File: config.mk
export PLATFORM = asap7
export DESIGN_NAME = serial_addsub_ctrl
export DESIGN_NICKNAME = d
export VERILOG_FILES = /design/src/rtl/serial_addsub_ctrl.sv
export SDC_FILE = /design/constraint.sdc
export NUM_CORES = 1
export LEC_CHECK = 0
export ABC_AREA = 1
export BUFFER_PORTS_ARGS = -buffer_cell BUFx2_ASAP7_75t_R
export CORE_ASPECT_RATIO = 0.75
export CORE_MARGIN = 1
export CORE_UTILIZATION = 60
export CORNER = TC
export CTS_CLUSTER_SIZE = 12
export DETAILED_ROUTE_END_ITERATION = 8
export GPL_ROUTABILITY_DRIVEN = 0
export PLACE_DENSITY_LB_ADDON = 0.15
export SYNTH_ARGS = -nofsm -noshare
export SYNTH_HDL_FRONTEND = slang
export SYNTH_SLANG_ARGS = --single-unit
File: constraint.sdc
# times in ps, capacitances in fF
create_clock -name clk -period 290 [get_ports clk]
set_input_delay 14.5 -clock clk [delete_from_list [all_inputs] [get_ports clk]]
set_output_delay 14.5 -clock clk [all_outputs]
set_load 0.5 [all_outputs]
File: src/rtl/serial_addsub_ctrl.sv
// Bit-serial add/subtract sequencer driving one external full-adder cell, LSB first.
// Optional saturation on signed overflow: define SERIAL_ADDSUB_SAT_EN.
module serial_addsub_ctrl #(
    parameter int unsigned WIDTH = 8
) (
    input  logic             clk,
    input  logic             rst,
    input  logic             start,
    input  logic             sub,
    input  logic [WIDTH-1:0] op_a,
    input  logic [WIDTH-1:0] op_b,
    output logic             busy,
    output logic             done,
    output logic [WIDTH-1:0] result,
    output logic             cout,
    output logic             ovf,
    output logic             fa_a,
    output logic             fa_b,
    output logic             fa_ci,
    output logic             fa_en,
    input  logic             fa_sum,
    input  logic             fa_co
);

    localparam int unsigned CW = (WIDTH > 1) ? $clog2(WIDTH) : 1;

    typedef enum logic [1:0] {
        ST_IDLE = 2'd0,
        ST_RUN  = 2'd1,
        ST_DONE = 2'd2
    } state_t;

    state_t           r_state;
    state_t           w_state_nxt;

    logic [WIDTH-1:0] r_a_sh;
    logic [WIDTH-1:0] r_b_sh;
    logic [WIDTH-1:0] r_acc;
    logic [WIDTH-1:0] r_result;
    logic             r_sub_q;
    logic             r_carry;
    logic             r_cout;
    logic             r_ovf;
    logic [CW-1:0]    r_cnt;

    logic             w_last;
    logic             w_ovf;
    logic [WIDTH-1:0] w_acc_nxt;
    logic [WIDTH-1:0] w_result_nxt;

    assign w_last    = (r_cnt == CW'(WIDTH - 1));
    assign w_acc_nxt = {fa_sum, r_acc[WIDTH-1:1]};
    // Carry into the MSB is the registered carry during the final bit step.
    assign w_ovf     = r_carry ^ fa_co;

`ifdef SERIAL_ADDSUB_SAT_EN
    logic r_sign_a;

    always_comb begin
        w_result_nxt = w_acc_nxt;
        if (w_ovf) begin
            w_result_nxt = r_sign_a ? {1'b1, {(WIDTH-1){1'b0}}}
                                    : {1'b0, {(WIDTH-1){1'b1}}};
        end
    end
`else
    assign w_result_nxt = w_acc_nxt;
`endif

    always_ff @(posedge clk) begin
        if (rst) begin
            r_state <= ST_IDLE;
        end else begin
            r_state <= w_state_nxt;
        end
    end

    always_comb begin
        w_state_nxt = r_state;
        busy        = 1'b0;
        done        = 1'b0;
        fa_a        = 1'b0;
        fa_b        = 1'b0;
        fa_ci       = 1'b0;
        fa_en       = 1'b0;
        unique case (r_state)
            ST_IDLE: begin
                if (start) begin
                    w_state_nxt = ST_RUN;
                end
            end
            ST_RUN: begin
                busy  = 1'b1;
                fa_en = 1'b1;
                fa_a  = r_a_sh[0];
                fa_b  = r_b_sh[0] ^ r_sub_q;
                fa_ci = r_carry;
                if (w_last) begin
                    w_state_nxt = ST_DONE;
                end
            end
            ST_DONE: begin
                busy        = 1'b1;
                done        = 1'b1;
                w_state_nxt = ST_IDLE;
            end
            default: begin
                w_state_nxt = ST_IDLE;
            end
        endcase
    end

    always_ff @(posedge clk) begin
        if (rst) begin
            r_a_sh   <= '0;
            r_b_sh   <= '0;
            r_acc    <= '0;
            r_result <= '0;
            r_sub_q  <= 1'b0;
            r_carry  <= 1'b0;
            r_cout   <= 1'b0;
            r_ovf    <= 1'b0;
            r_cnt    <= '0;
`ifdef SERIAL_ADDSUB_SAT_EN
            r_sign_a <= 1'b0;
`endif
        end else begin
            case (r_state)
                ST_IDLE: begin
                    if (start) begin
                        r_a_sh   <= op_a;
                        r_b_sh   <= op_b;
                        r_sub_q  <= sub;
                        r_carry  <= sub;
                        r_cnt    <= '0;
`ifdef SERIAL_ADDSUB_SAT_EN
                        r_sign_a <= op_a[WIDTH-1];
`endif
                    end
                end
                ST_RUN: begin
                    r_a_sh  <= {1'b0, r_a_sh[WIDTH-1:1]};
                    r_b_sh  <= {1'b0, r_b_sh[WIDTH-1:1]};
                    r_acc   <= w_acc_nxt;
                    r_carry <= fa_co;
                    r_cnt   <= r_cnt + CW'(1);
                    if (w_last) begin
                        r_result <= w_result_nxt;
                        r_cout   <= fa_co;
                        r_ovf    <= w_ovf;
                    end
                end
                default: begin
                end
            endcase
        end
    end

    assign result = r_result;
    assign cout   = r_cout;
    assign ovf    = r_ovf;

endmodule

==> qor.yml, run 1 <==
run_status:
  status: "complete, no violations"
clock_tree:
  cts_num_sinks: 40
  numCtsBuffers: 5
  clk_latency_ps: 54
  cts.clk_slew.worst_paths_ps: 37
  clockBufferDepth: 2
  cts_tree: "built"
  h-tree-depth: 2
  root_buffer: "BUFx2"
  cts_setup_buffers: 0
timing:
  drv_slew: 0
  setup_viol: 0
  worstMarginPinSlew_ps: 130
  layout_setup_ws_ps: 21.1
  skew_ps: 5.91
  fin_setup_tns_ps: 0
  period_share_pct: 92.7
  hold_violations: 0
  slew_headroom_pct: 59.5
  grt_setup_unrepaired: "no"
  period_needed_ps: 269
  holdWs_ps: 4.66
  timing.fmax_ghz: 3.72
die:
  ioPinCount: 38
  rows: 23
  core_sq_um: 52.3
  die_w_um: 10.5
  start_util_pct: 61.8
  die_y_um: 8.36
  die-area_sq_um: 87.6
grt:
  grt_pass1_vias: 2183
  grt_max_degree: 30
  grt_first_pass_wirelength_um: 896
  grt_overflow_total: 0
  grt.total_usage_pct: 7.80
logic_synthesis:
  yosysMostFrequentCell: "DFFHQNx1"
  ys_warn_count: 1
  syn_avg_cell_area_sq_um: 0.127
  synth_commonest_cells: "DFFHQNx1, AOI21x1, INVx1, NOR2x1, OAI21x1"
  ys_dominant_reg_cell: "DFFHQNx1"
  synth_nets: 277
  syn-cell-area_sq_um: 32.3
  yosys.area.top_type_share_pct: 36.1
  synth_top_cells_by_area: "DFFHQNx1, AOI21x1, OAI21x1, NOR2x1, NAND2x1"
  yosys_register_bits: 40
  synth_cell_types: 23
  yosysSeqAreaShare_pct: 36.1
  yosys.area.top_type: "DFFHQNx1"
  synthArstFlopShare_pct: 0
  syn_inst: 255
final_layout:
  area_growth_pct: 20.2
  finalNonFillerCells: 375
  fin_nets: 350
  final_util_pct: 74.3
  final_area_sq_um: 38.9
  fillers: 314
  antenna_cells: 0
  drive_above_1_share_pct: 32.2
worst_hold_path:
  hp-start: "start"
  hp-class: "in2reg"
power_and_ir_drop:
  p_per_area_nw_per_um2: 9450
  total_power_mw: 0.367
  ir_worst_vdd_mv: 4.34
  leakagePower_nw: 30.8
placement:
  dp_hpwl_um: 350
  place_area_sq_um: 34.9
  dp_cells: 326
  dp_slack_ps: 62.3
  port_buffers: 37
worst_setup_path:
  path_max_fanout: 23
  startpoint_type: "register"
  worstPathArrival_ps: 254
  end_kind: "primary output"
  worstSetupPathType: "reg2out"
  startpoint: "r_state[0]"
  cp.required_ps: 276
  r2r_start: "r_cnt[1]"
detailed_routing:
  postRouteAntennaNets: 0
  vias: 2208
  routed_wl_um: 515
  drtIter0Drc: 46
  post_drt_via_cell_ratio: 5.89
  drc: 0
  dr.pass1.iters: 2
  routedWlPerCell_um: 1.37
job:
  maxCapViolCount: 0
-- layer usage --
layer  wire length [um]  vias up  global-route usage (%)
M7                    0        -                       0
M6                    0        0                       0
M5                   18        0                    2.70
M4                   39       24                    3.08
M3                  243      104                    14.9
M2                  213     1138                    17.5
M1                    -      942                       -
-- critical path, cell delays in order (launching register included) --
cell	delay (ps)
DFFHQNx2	77
INVx2	21
NAND2x2	17
BUFx4f	45
NOR2x1	17
BUFx2	21
-- flip-flops by register name, indices dropped and copies added, names as in the netlist --
| name | flops |
|---|---|
| cout | 1 |
| ovf | 1 |
| r_a_sh | 8 |
| r_acc | 7 |
| r_b_sh | 8 |
| r_carry | 1 |
| r_cnt | 3 |
| r_state | 2 |
| r_sub_q | 1 |
| result | 8 |
-- layout by cell type (no fill, tap or decap) --
cell | Yosys | final
AND3x1 | 2 | 2
AO21x1 | 7 | 7
AOI21x1 | 39 | 39
BUFx10 | 0 | 2
BUFx2 | 3 | 82
BUFx3 | 7 | 4
BUFx4f | 3 | 2
BUFx6f | 4 | 1
DFFHQNx1 | 40 | 39
DFFHQNx2 | 0 | 1
INVx1 | 37 | 37
INVx2 | 2 | 2
INVx3 | 1 | 1
INVx4 | 1 | 1
NAND2x1 | 22 | 22
NAND2x2 | 2 | 2
NAND3x1 | 11 | 11
NOR2x1 | 36 | 37
NOR2x2 | 1 | 1
NOR3x1 | 1 | 1
OA21x2 | 2 | 2
OAI21x1 | 28 | 28
OR2x2 | 4 | 4
XNOR2x2 | 1 | 1
-- final cells by class --
class                           count  area [sq um]  share of cell area, %
Clock buffer                        8         0.889                   2.29
Inverter                           41          1.90                   4.88
Multi-Input combinational cell    157          16.8                   43.3
Sequential cell                    40          11.7                   30.0
Tap cell                           46          1.34                   3.45
Timing Repair Buffer               83          6.23                   16.0
-- logic make-up (layout without fill, tap and decap cells) --
| group | Yosys count | count (layout) | synth area share, % |
|---|---|---|---|
| and+or+nand+nor | 79 | 80 | 24.6 |
| AOI/OAI and AO/OA | 76 | 76 | 26.7 |
| buffers and inverters | 59 | 132 | 12.1 |
| DFF | 40 | 40 | 36.1 |
| xor gates and xnor gates | 1 | 1 | 0.496 |
-- repair_timing --
action / CTS / global route
resized for setup: 0 / 3
gates cloned: 1 / 0
hold buffers: 40 / 0
setup endpoints to repair: 2 / 1
hold endpoints to repair: 20 / 0
-- power breakdown --
group / total [mW] / internal (mW) / switching, mW
clock network: 0.106 / 0.0526 / 0.0537
logic: 0.0775 / 0.0316 / 0.0459
registers: 0.184 / 0.175 / 0.00907
-- path summary, 6_finish.rpt --
kind              slack (ps)   endpoint  cells after the start
setup / recovery          21      fa_ci                      5
hold / removal             5    r_sub_q                      4
setup reg to reg          52  result[3]                      4
hold reg to reg           51   r_acc[1]                      1
No activity file was read; power rests on OpenSTA's default activity.
==> inputs of run 2 (changes only) <==
--- a/config.mk
+++ b/config.mk
@@ -7,7 +7,7 @@
 export LEC_CHECK = 0
 export ABC_AREA = 1
 export BUFFER_PORTS_ARGS = -buffer_cell BUFx2_ASAP7_75t_R
-export CORE_ASPECT_RATIO = 0.75
+export CORE_ASPECT_RATIO = 0.6
 export CORE_MARGIN = 1
 export CORE_UTILIZATION = 60
 export CORNER = TC
@@ -15,6 +15,7 @@
 export DETAILED_ROUTE_END_ITERATION = 8
 export GPL_ROUTABILITY_DRIVEN = 0
 export PLACE_DENSITY_LB_ADDON = 0.15
+export SETUP_SLACK_MARGIN = 20.0
 export SYNTH_ARGS = -nofsm -noshare
 export SYNTH_HDL_FRONTEND = slang
 export SYNTH_SLANG_ARGS = --single-unit
==> qor.yml, run 2 (same netlist as run 1, synthesis figures left out) <==
final_layout:
  mostFrequentLayoutCells: "BUFx2, AOI21x1, DFFHQNx1"  # unchanged
  fillers: 266  # was 314
  finalNonFillerCells: 368  # was 375
  area_growth_pct: 19.1  # was 20.2%
  antenna_cells: 0  # unchanged
  mostFrequentLayoutCell: "BUFx2"  # unchanged
  drive_above_1_share_pct: 32.0  # was 32.2%
  fin_nets: 350  # unchanged
  final_area_sq_um: 38.5  # was 38.9 sq um
die:
  start_util_pct: 63.4  # was 61.8%
  ioPinCount: 38  # unchanged
  rows: 20  # was 23
  die-area_sq_um: 88.2  # was 87.6 sq um
  die_w_um: 11.5  # was 10.5 um
  die_y_um: 7.69  # was 8.36 um
  core_sq_um: 51.0  # was 52.3 sq um
grt:
  grt.total_usage_pct: 8.16  # was 7.80%
  grt_overflow_total: 0  # unchanged
  use_m4_pct: 2.92  # was 3.08%
  grt_max_degree: 23  # was 30
  top_usage_layer: "M2"  # unchanged
  grt_use_m2_pct: 19.5  # was 17.5%
  grt_pass1_vias: 2202  # was 2,183
  grtUsagem3_pct: 15.3  # was 14.9%
  grt_first_pass_wirelength_um: 948  # was 896 um
timing:
  grt_setup_unrepaired: "no"  # unchanged
  setup_viol: 0  # unchanged
  drv_slew: 0  # unchanged
  fin_setup_tns_ps: 0  # unchanged
  period_share_pct: 86.2  # was 92.7%
  slew_headroom_pct: 59.9  # was 59.5%
  skew_ps: 4.84  # was 5.91 ps
  worstMarginPinSlew_ps: 128  # was 130 ps
  period_needed_ps: 250  # was 269 ps
  hold_violations: 0  # unchanged
  timing.fmax_ghz: 4.00  # was 3.72 GHz
run_status:
  status: "complete, no violations"  # unchanged
power_and_ir_drop:
  p_int_mw: 0.242  # was 0.259 mW
  clkPwrFrac_pct: 24.7  # was 28.9%
  seqPwrFrac_pct: 52.4  # was 50.0%
  ir_worst_vdd_mv: 3.85  # was 4.34 mV
  sw_frac_of_total_pct: 30.7  # was 29.6%
  p_sw_mw: 0.107  # was 0.109 mW
  leakagePower_nw: 30.7  # was 30.8 nW
  p_comb_share_pct: 22.9  # was 21.1%
  p_per_area_nw_per_um2: 9080  # was 9450 nW/um^2
clock_tree:
  root_buffer: "BUFx2"  # unchanged
  cts_num_sinks: 40  # unchanged
  clk_latency_ps: 54  # about the same
  numCtsBuffers: 5  # unchanged
  cts.clk_slew.worst_paths_ps: 35  # was 37 ps
  cts_tree: "built"  # unchanged
  h-tree-depth: 2  # unchanged
  clockBufferDepth: 2  # unchanged
placement:
  dp_hpwl_um: 381  # was 350 um
  place_area_sq_um: 34.9  # about the same
  port_buffers: 37  # unchanged
  dp_cells: 321  # was 326
detailed_routing:
  routedWlPerCell_um: 1.50  # was 1.37 um
  drtIter0Drc: 30  # was 46
  routed_wl_um: 552  # was 515 um
  vias: 2195  # was 2,208
  postRouteAntennaNets: 0  # unchanged
  post_drt_via_cell_ratio: 5.96  # was 5.89
  drc: 0  # unchanged
  dr.pass1.iters: 4  # was 2
worst_setup_path:
  cp.required_ps: 276  # about the same
  worstPathArrival_ps: 236  # was 254 ps
  startpoint_type: "register"  # unchanged
  critPathMaxStageDelay_ps: 83  # was 77 ps
  worstSetupPathType: "reg2out"  # unchanged
  end_kind: "primary output"  # unchanged
  path_max_fanout: 10  # was 23
  crit_chain: "INVx4 -> NOR2x2 -> OR2x2 -> BUFx2"  # was INVx2 -> NAND2x2 -> BUFx4f -> NOR2x1 -> BUFx2
  slowest_stage: "DFFHQNx2"  # unchanged
worst_hold_path:
  hp-class: "in2reg"  # unchanged
job:
  maxCapViolCount: 0  # unchanged
run 2: cell types whose count changed in the layout (fill, tap and decap cells not counted):
cell    change
BUFx4f      -2
BUFx6f      +1
BUFx10      -1
BUFx2       -2
BUFx3       +3
run 2: final timing paths:
path              start        end  slack (ps)  cells after the start
max          r_state[1]       busy          40                      4
min                 sub    r_sub_q           1                      4
max reg2reg    r_cnt[1]  result[3]          52                      4
min reg2reg    r_acc[2]   r_acc[1]          53                      1
run 2: critical path: cells and delay by family (launching register included):
kind	cells	cell delay [ps]
DFF	1	83
and+or+nand+nor	2	62
buffers and inverters	2	36
run 2: repair_timing:
action | 4_1_cts | 5_1_grt
setup endpoints to repair | 4 | 2
gates resized for setup | 1 | 0
endpoints found under the hold margin | 20 | 2
hold buffers | 35 | 2
gates cloned | 0 | 1
pin swaps | 0 | 1
setup buffers | 2 | 0
run 2: metal layers:
| layer | part of all wire (%) | routed length (um) |
|---|---|---|
| M4 | 7.6 | 42 |
| M5 | 3.1 | 17 |
| M3 | 46 | 255 |
| M6 | 0 | 0 |
| M7 | 0 | 0 |
| M2 | 43 | 237 |
run 2: cell type report:
| cell class | count | area, sq um | area share [%] |
|---|---|---|---|
| Clock buffer | 7 | 0.642 | 1.67 |
| Sequential cell | 40 | 11.7 | 30.3 |
| Tap cell | 40 | 1.17 | 3.03 |
| Inverter | 41 | 1.90 | 4.92 |
| Timing Repair Buffer | 83 | 6.30 | 16.4 |
| Multi-Input combinational cell | 157 | 16.8 | 43.7 |
run 2: power by group through the flow:
stage / Sequential, mW / Clock (mW) / Combinational [mW]
floorplan: 0.189 / 0 / 0.0634
global placement: 0.191 / 0 / 0.0695
detailed placement: 0.191 / 0 / 0.0701
CTS: 0.183 / 0.0871 / 0.0793
global route: 0.184 / 0.0921 / 0.0843
finish: 0.183 / 0.0865 / 0.0799
run 2: per-stage QoR:
| stage | setup WS, ps | util (%) | power [mW] | hold WS (ps) |
|---|---|---|---|---|
| floorplan | 84.8 | - | 0.252 | 21.3 |
| global placement | 64.1 | 68.4 | 0.260 | 42.5 |
| detailed placement | 62.4 | 68.4 | 0.261 | 43.1 |
| CTS | 13.8 | 75.0 | 0.350 | 0.203 |
| global route | 29.4 | 75.5 | 0.360 | 1.23 |
| finish | 40.0 | 75.5 | 0.350 | 1.38 |
==> inputs of run 3 (changes only) <==
--- a/config.mk
+++ b/config.mk
@@ -14,7 +14,7 @@
 export CTS_CLUSTER_SIZE = 12
 export DETAILED_ROUTE_END_ITERATION = 8
 export GPL_ROUTABILITY_DRIVEN = 0
-export PLACE_DENSITY_LB_ADDON = 0.15
+export PLACE_DENSITY = 0.95
 export SETUP_SLACK_MARGIN = 20.0
 export SYNTH_ARGS = -nofsm -noshare
 export SYNTH_HDL_FRONTEND = slang
==> qor.yml, run 3 (same netlist as run 1, synthesis figures left out) <==
power_and_ir_drop:
  p_sw_mw: 0.111  # was 0.107 mW
  ir_worst_vdd_mv: 4.30  # was 3.85 mV
  p_int_mw: 0.261  # was 0.242 mW
  seqPwrFrac_pct: 49.4  # was 52.4%
  leakagePower_nw: 31.7  # was 30.7 nW
  p_per_area_nw_per_um2: 9500  # was 9080 nW/um^2
  clkPwrFrac_pct: 28.6  # was 24.7%
  sw_frac_of_total_pct: 29.9  # was 30.7%
  p_comb_share_pct: 22.0  # was 22.9%
die:
  die-area_sq_um: 88.2  # unchanged
  core_sq_um: 51.0  # unchanged
  ioPinCount: 38  # unchanged
  die_y_um: 7.69  # unchanged
  start_util_pct: 63.4  # unchanged
  die_w_um: 11.5  # unchanged
  rows: 20  # unchanged
grt:
  grt_max_degree: 19  # was 23
  grt_pass1_vias: 2174  # was 2,202
  grt_overflow_total: 0  # unchanged
  grt.total_usage_pct: 8.66  # was 8.16%
  grt_first_pass_wirelength_um: 988  # was 948 um
timing:
  timing.fmax_ghz: 3.87  # was 4.00 GHz
  layout_setup_ws_ps: 31.9  # was 40.0 ps
  hold_violations: 0  # unchanged
  worstMarginPinSlew_ps: 126  # was 128 ps
  period_needed_ps: 258  # was 250 ps
  slew_headroom_pct: 60.7  # was 59.9%
  skew_ps: 4.62  # was 4.84 ps
  fin_setup_tns_ps: 0  # unchanged
  setup_viol: 0  # unchanged
  period_share_pct: 89.0  # was 86.2%
  grt_setup_unrepaired: "no"  # unchanged
  drv_slew: 0  # unchanged
placement:
  port_buffers: 37  # unchanged
  dp_slack_ps: 58.8  # was 62.4 ps
  dp_hpwl_um: 394  # was 381 um
clock_tree:
  root_buffer: "BUFx2"  # unchanged
  clockBufferDepth: 2  # unchanged
  cts_num_sinks: 40  # unchanged
  numCtsBuffers: 5  # unchanged
  cts.clk_slew.worst_paths_ps: 35  # about the same
  h-tree-depth: 2  # unchanged
  clk_latency_ps: 55  # was 54 ps
  cts_tree: "built"  # unchanged
final_layout:
  drive_above_1_share_pct: 33.5  # was 32.0%
  antenna_cells: 0  # unchanged
  fillers: 219  # was 266
  multi_input_area_sq_um: 16.8  # unchanged
  fin_nets: 355  # was 350
  mostFrequentLayoutCells: "BUFx2, AOI21x1, DFFHQNx1"  # unchanged
  seqCellArea_sq_um: 11.7  # about the same
  area_growth_pct: 21.3  # was 19.1%
  mostFrequentLayoutCell: "BUFx2"  # unchanged
detailed_routing:
  drc: 0  # unchanged
  routedWlPerCell_um: 1.52  # was 1.50 um
  routed_wl_um: 567  # was 552 um
  post_drt_via_cell_ratio: 6.11  # was 5.96
  postRouteAntennaNets: 0  # unchanged
  vias: 2284  # was 2,195
  dr.pass1.iters: 3  # was 4
  drtIter0Drc: 87  # was 30
worst_setup_path:
  path_max_fanout: 11  # was 10
  worstSetupPathType: "reg2out"  # unchanged
  cp.required_ps: 276  # about the same
  startpoint_type: "register"  # unchanged
  reg2reg_depth: 7  # was 4
  worstPathArrival_ps: 244  # was 236 ps
  end_kind: "primary output"  # unchanged
run_status:
  status: "complete, no violations"  # unchanged
worst_hold_path:
  whs_path_depth: 3  # was 4
  hp-class: "in2reg"  # unchanged
job:
  maxCapViolCount: 0  # unchanged
[run 3: critical path, stage by stage, from the launching register on]
cell	delay, ps
DFFHQNx2	81
INVx4	16
NOR2x2	37
AND3x1	35
BUFx2	19
[run 3: layer usage]
layer  routed length, um  vias up  global-route usage (%)
M4                    47       29                    2.87
M3                   266      114                    16.4
M1                     -      952                       -
M7                     0        -                       0
M5                    20        0                    2.65
M2                   232     1189                    20.4
M6                     0        0                       0
[run 3: layout make-up]
type / instances / area share [%]
multi-input combinational: 157 / 42.9
sequential: 40 / 29.8
clock buffer: 8 / 2.27
timing repair buffer: 88 / 17.2
inverter: 41 / 4.83
tap: 40 / 2.97
[run 3: path summary, 6_finish.rpt]
path / slack, ps / start / end
max: 32 / r_state[1] / fa_b
min: 4 / rst / r_carry
max reg2reg: 43 / r_state[0] / r_b_sh[2]
min reg2reg: 53 / r_acc[3] / r_acc[2]
[run 3: stage by stage]
step	area [sq um]	hold WS (ps)	util (%)	total power, mW	cells
floorplan	32.3	21.3	-	0.252	255
global placement	35.1	42.3	68.7	0.260	322
detailed placement	35.1	42.8	68.7	0.262	322
CTS	39.2	2.95	76.8	0.372	374
global route	39.2	1.48	76.9	0.382	374
finish	39.2	3.58	76.9	0.373	374
[run 3: timing repair]
action,in CTS,in global routing
pin swaps,1,0
endpoints found under the setup margin,4,2
hold endpoints to repair,22,0
cloned,1,0
resized for setup,1,1
setup buffers,2,0
hold buffers,41,0
[run 3: power by group through the flow]
stage	registers [mW]	logic [mW]	clock network [mW]
final	0.184	0.0818	0.107
after global routing	0.185	0.0858	0.112
after CTS	0.184	0.0813	0.107
after detailed placement	0.191	0.0708	0
after global placement	0.191	0.0698	0
after floorplan	0.189	0.0634	0
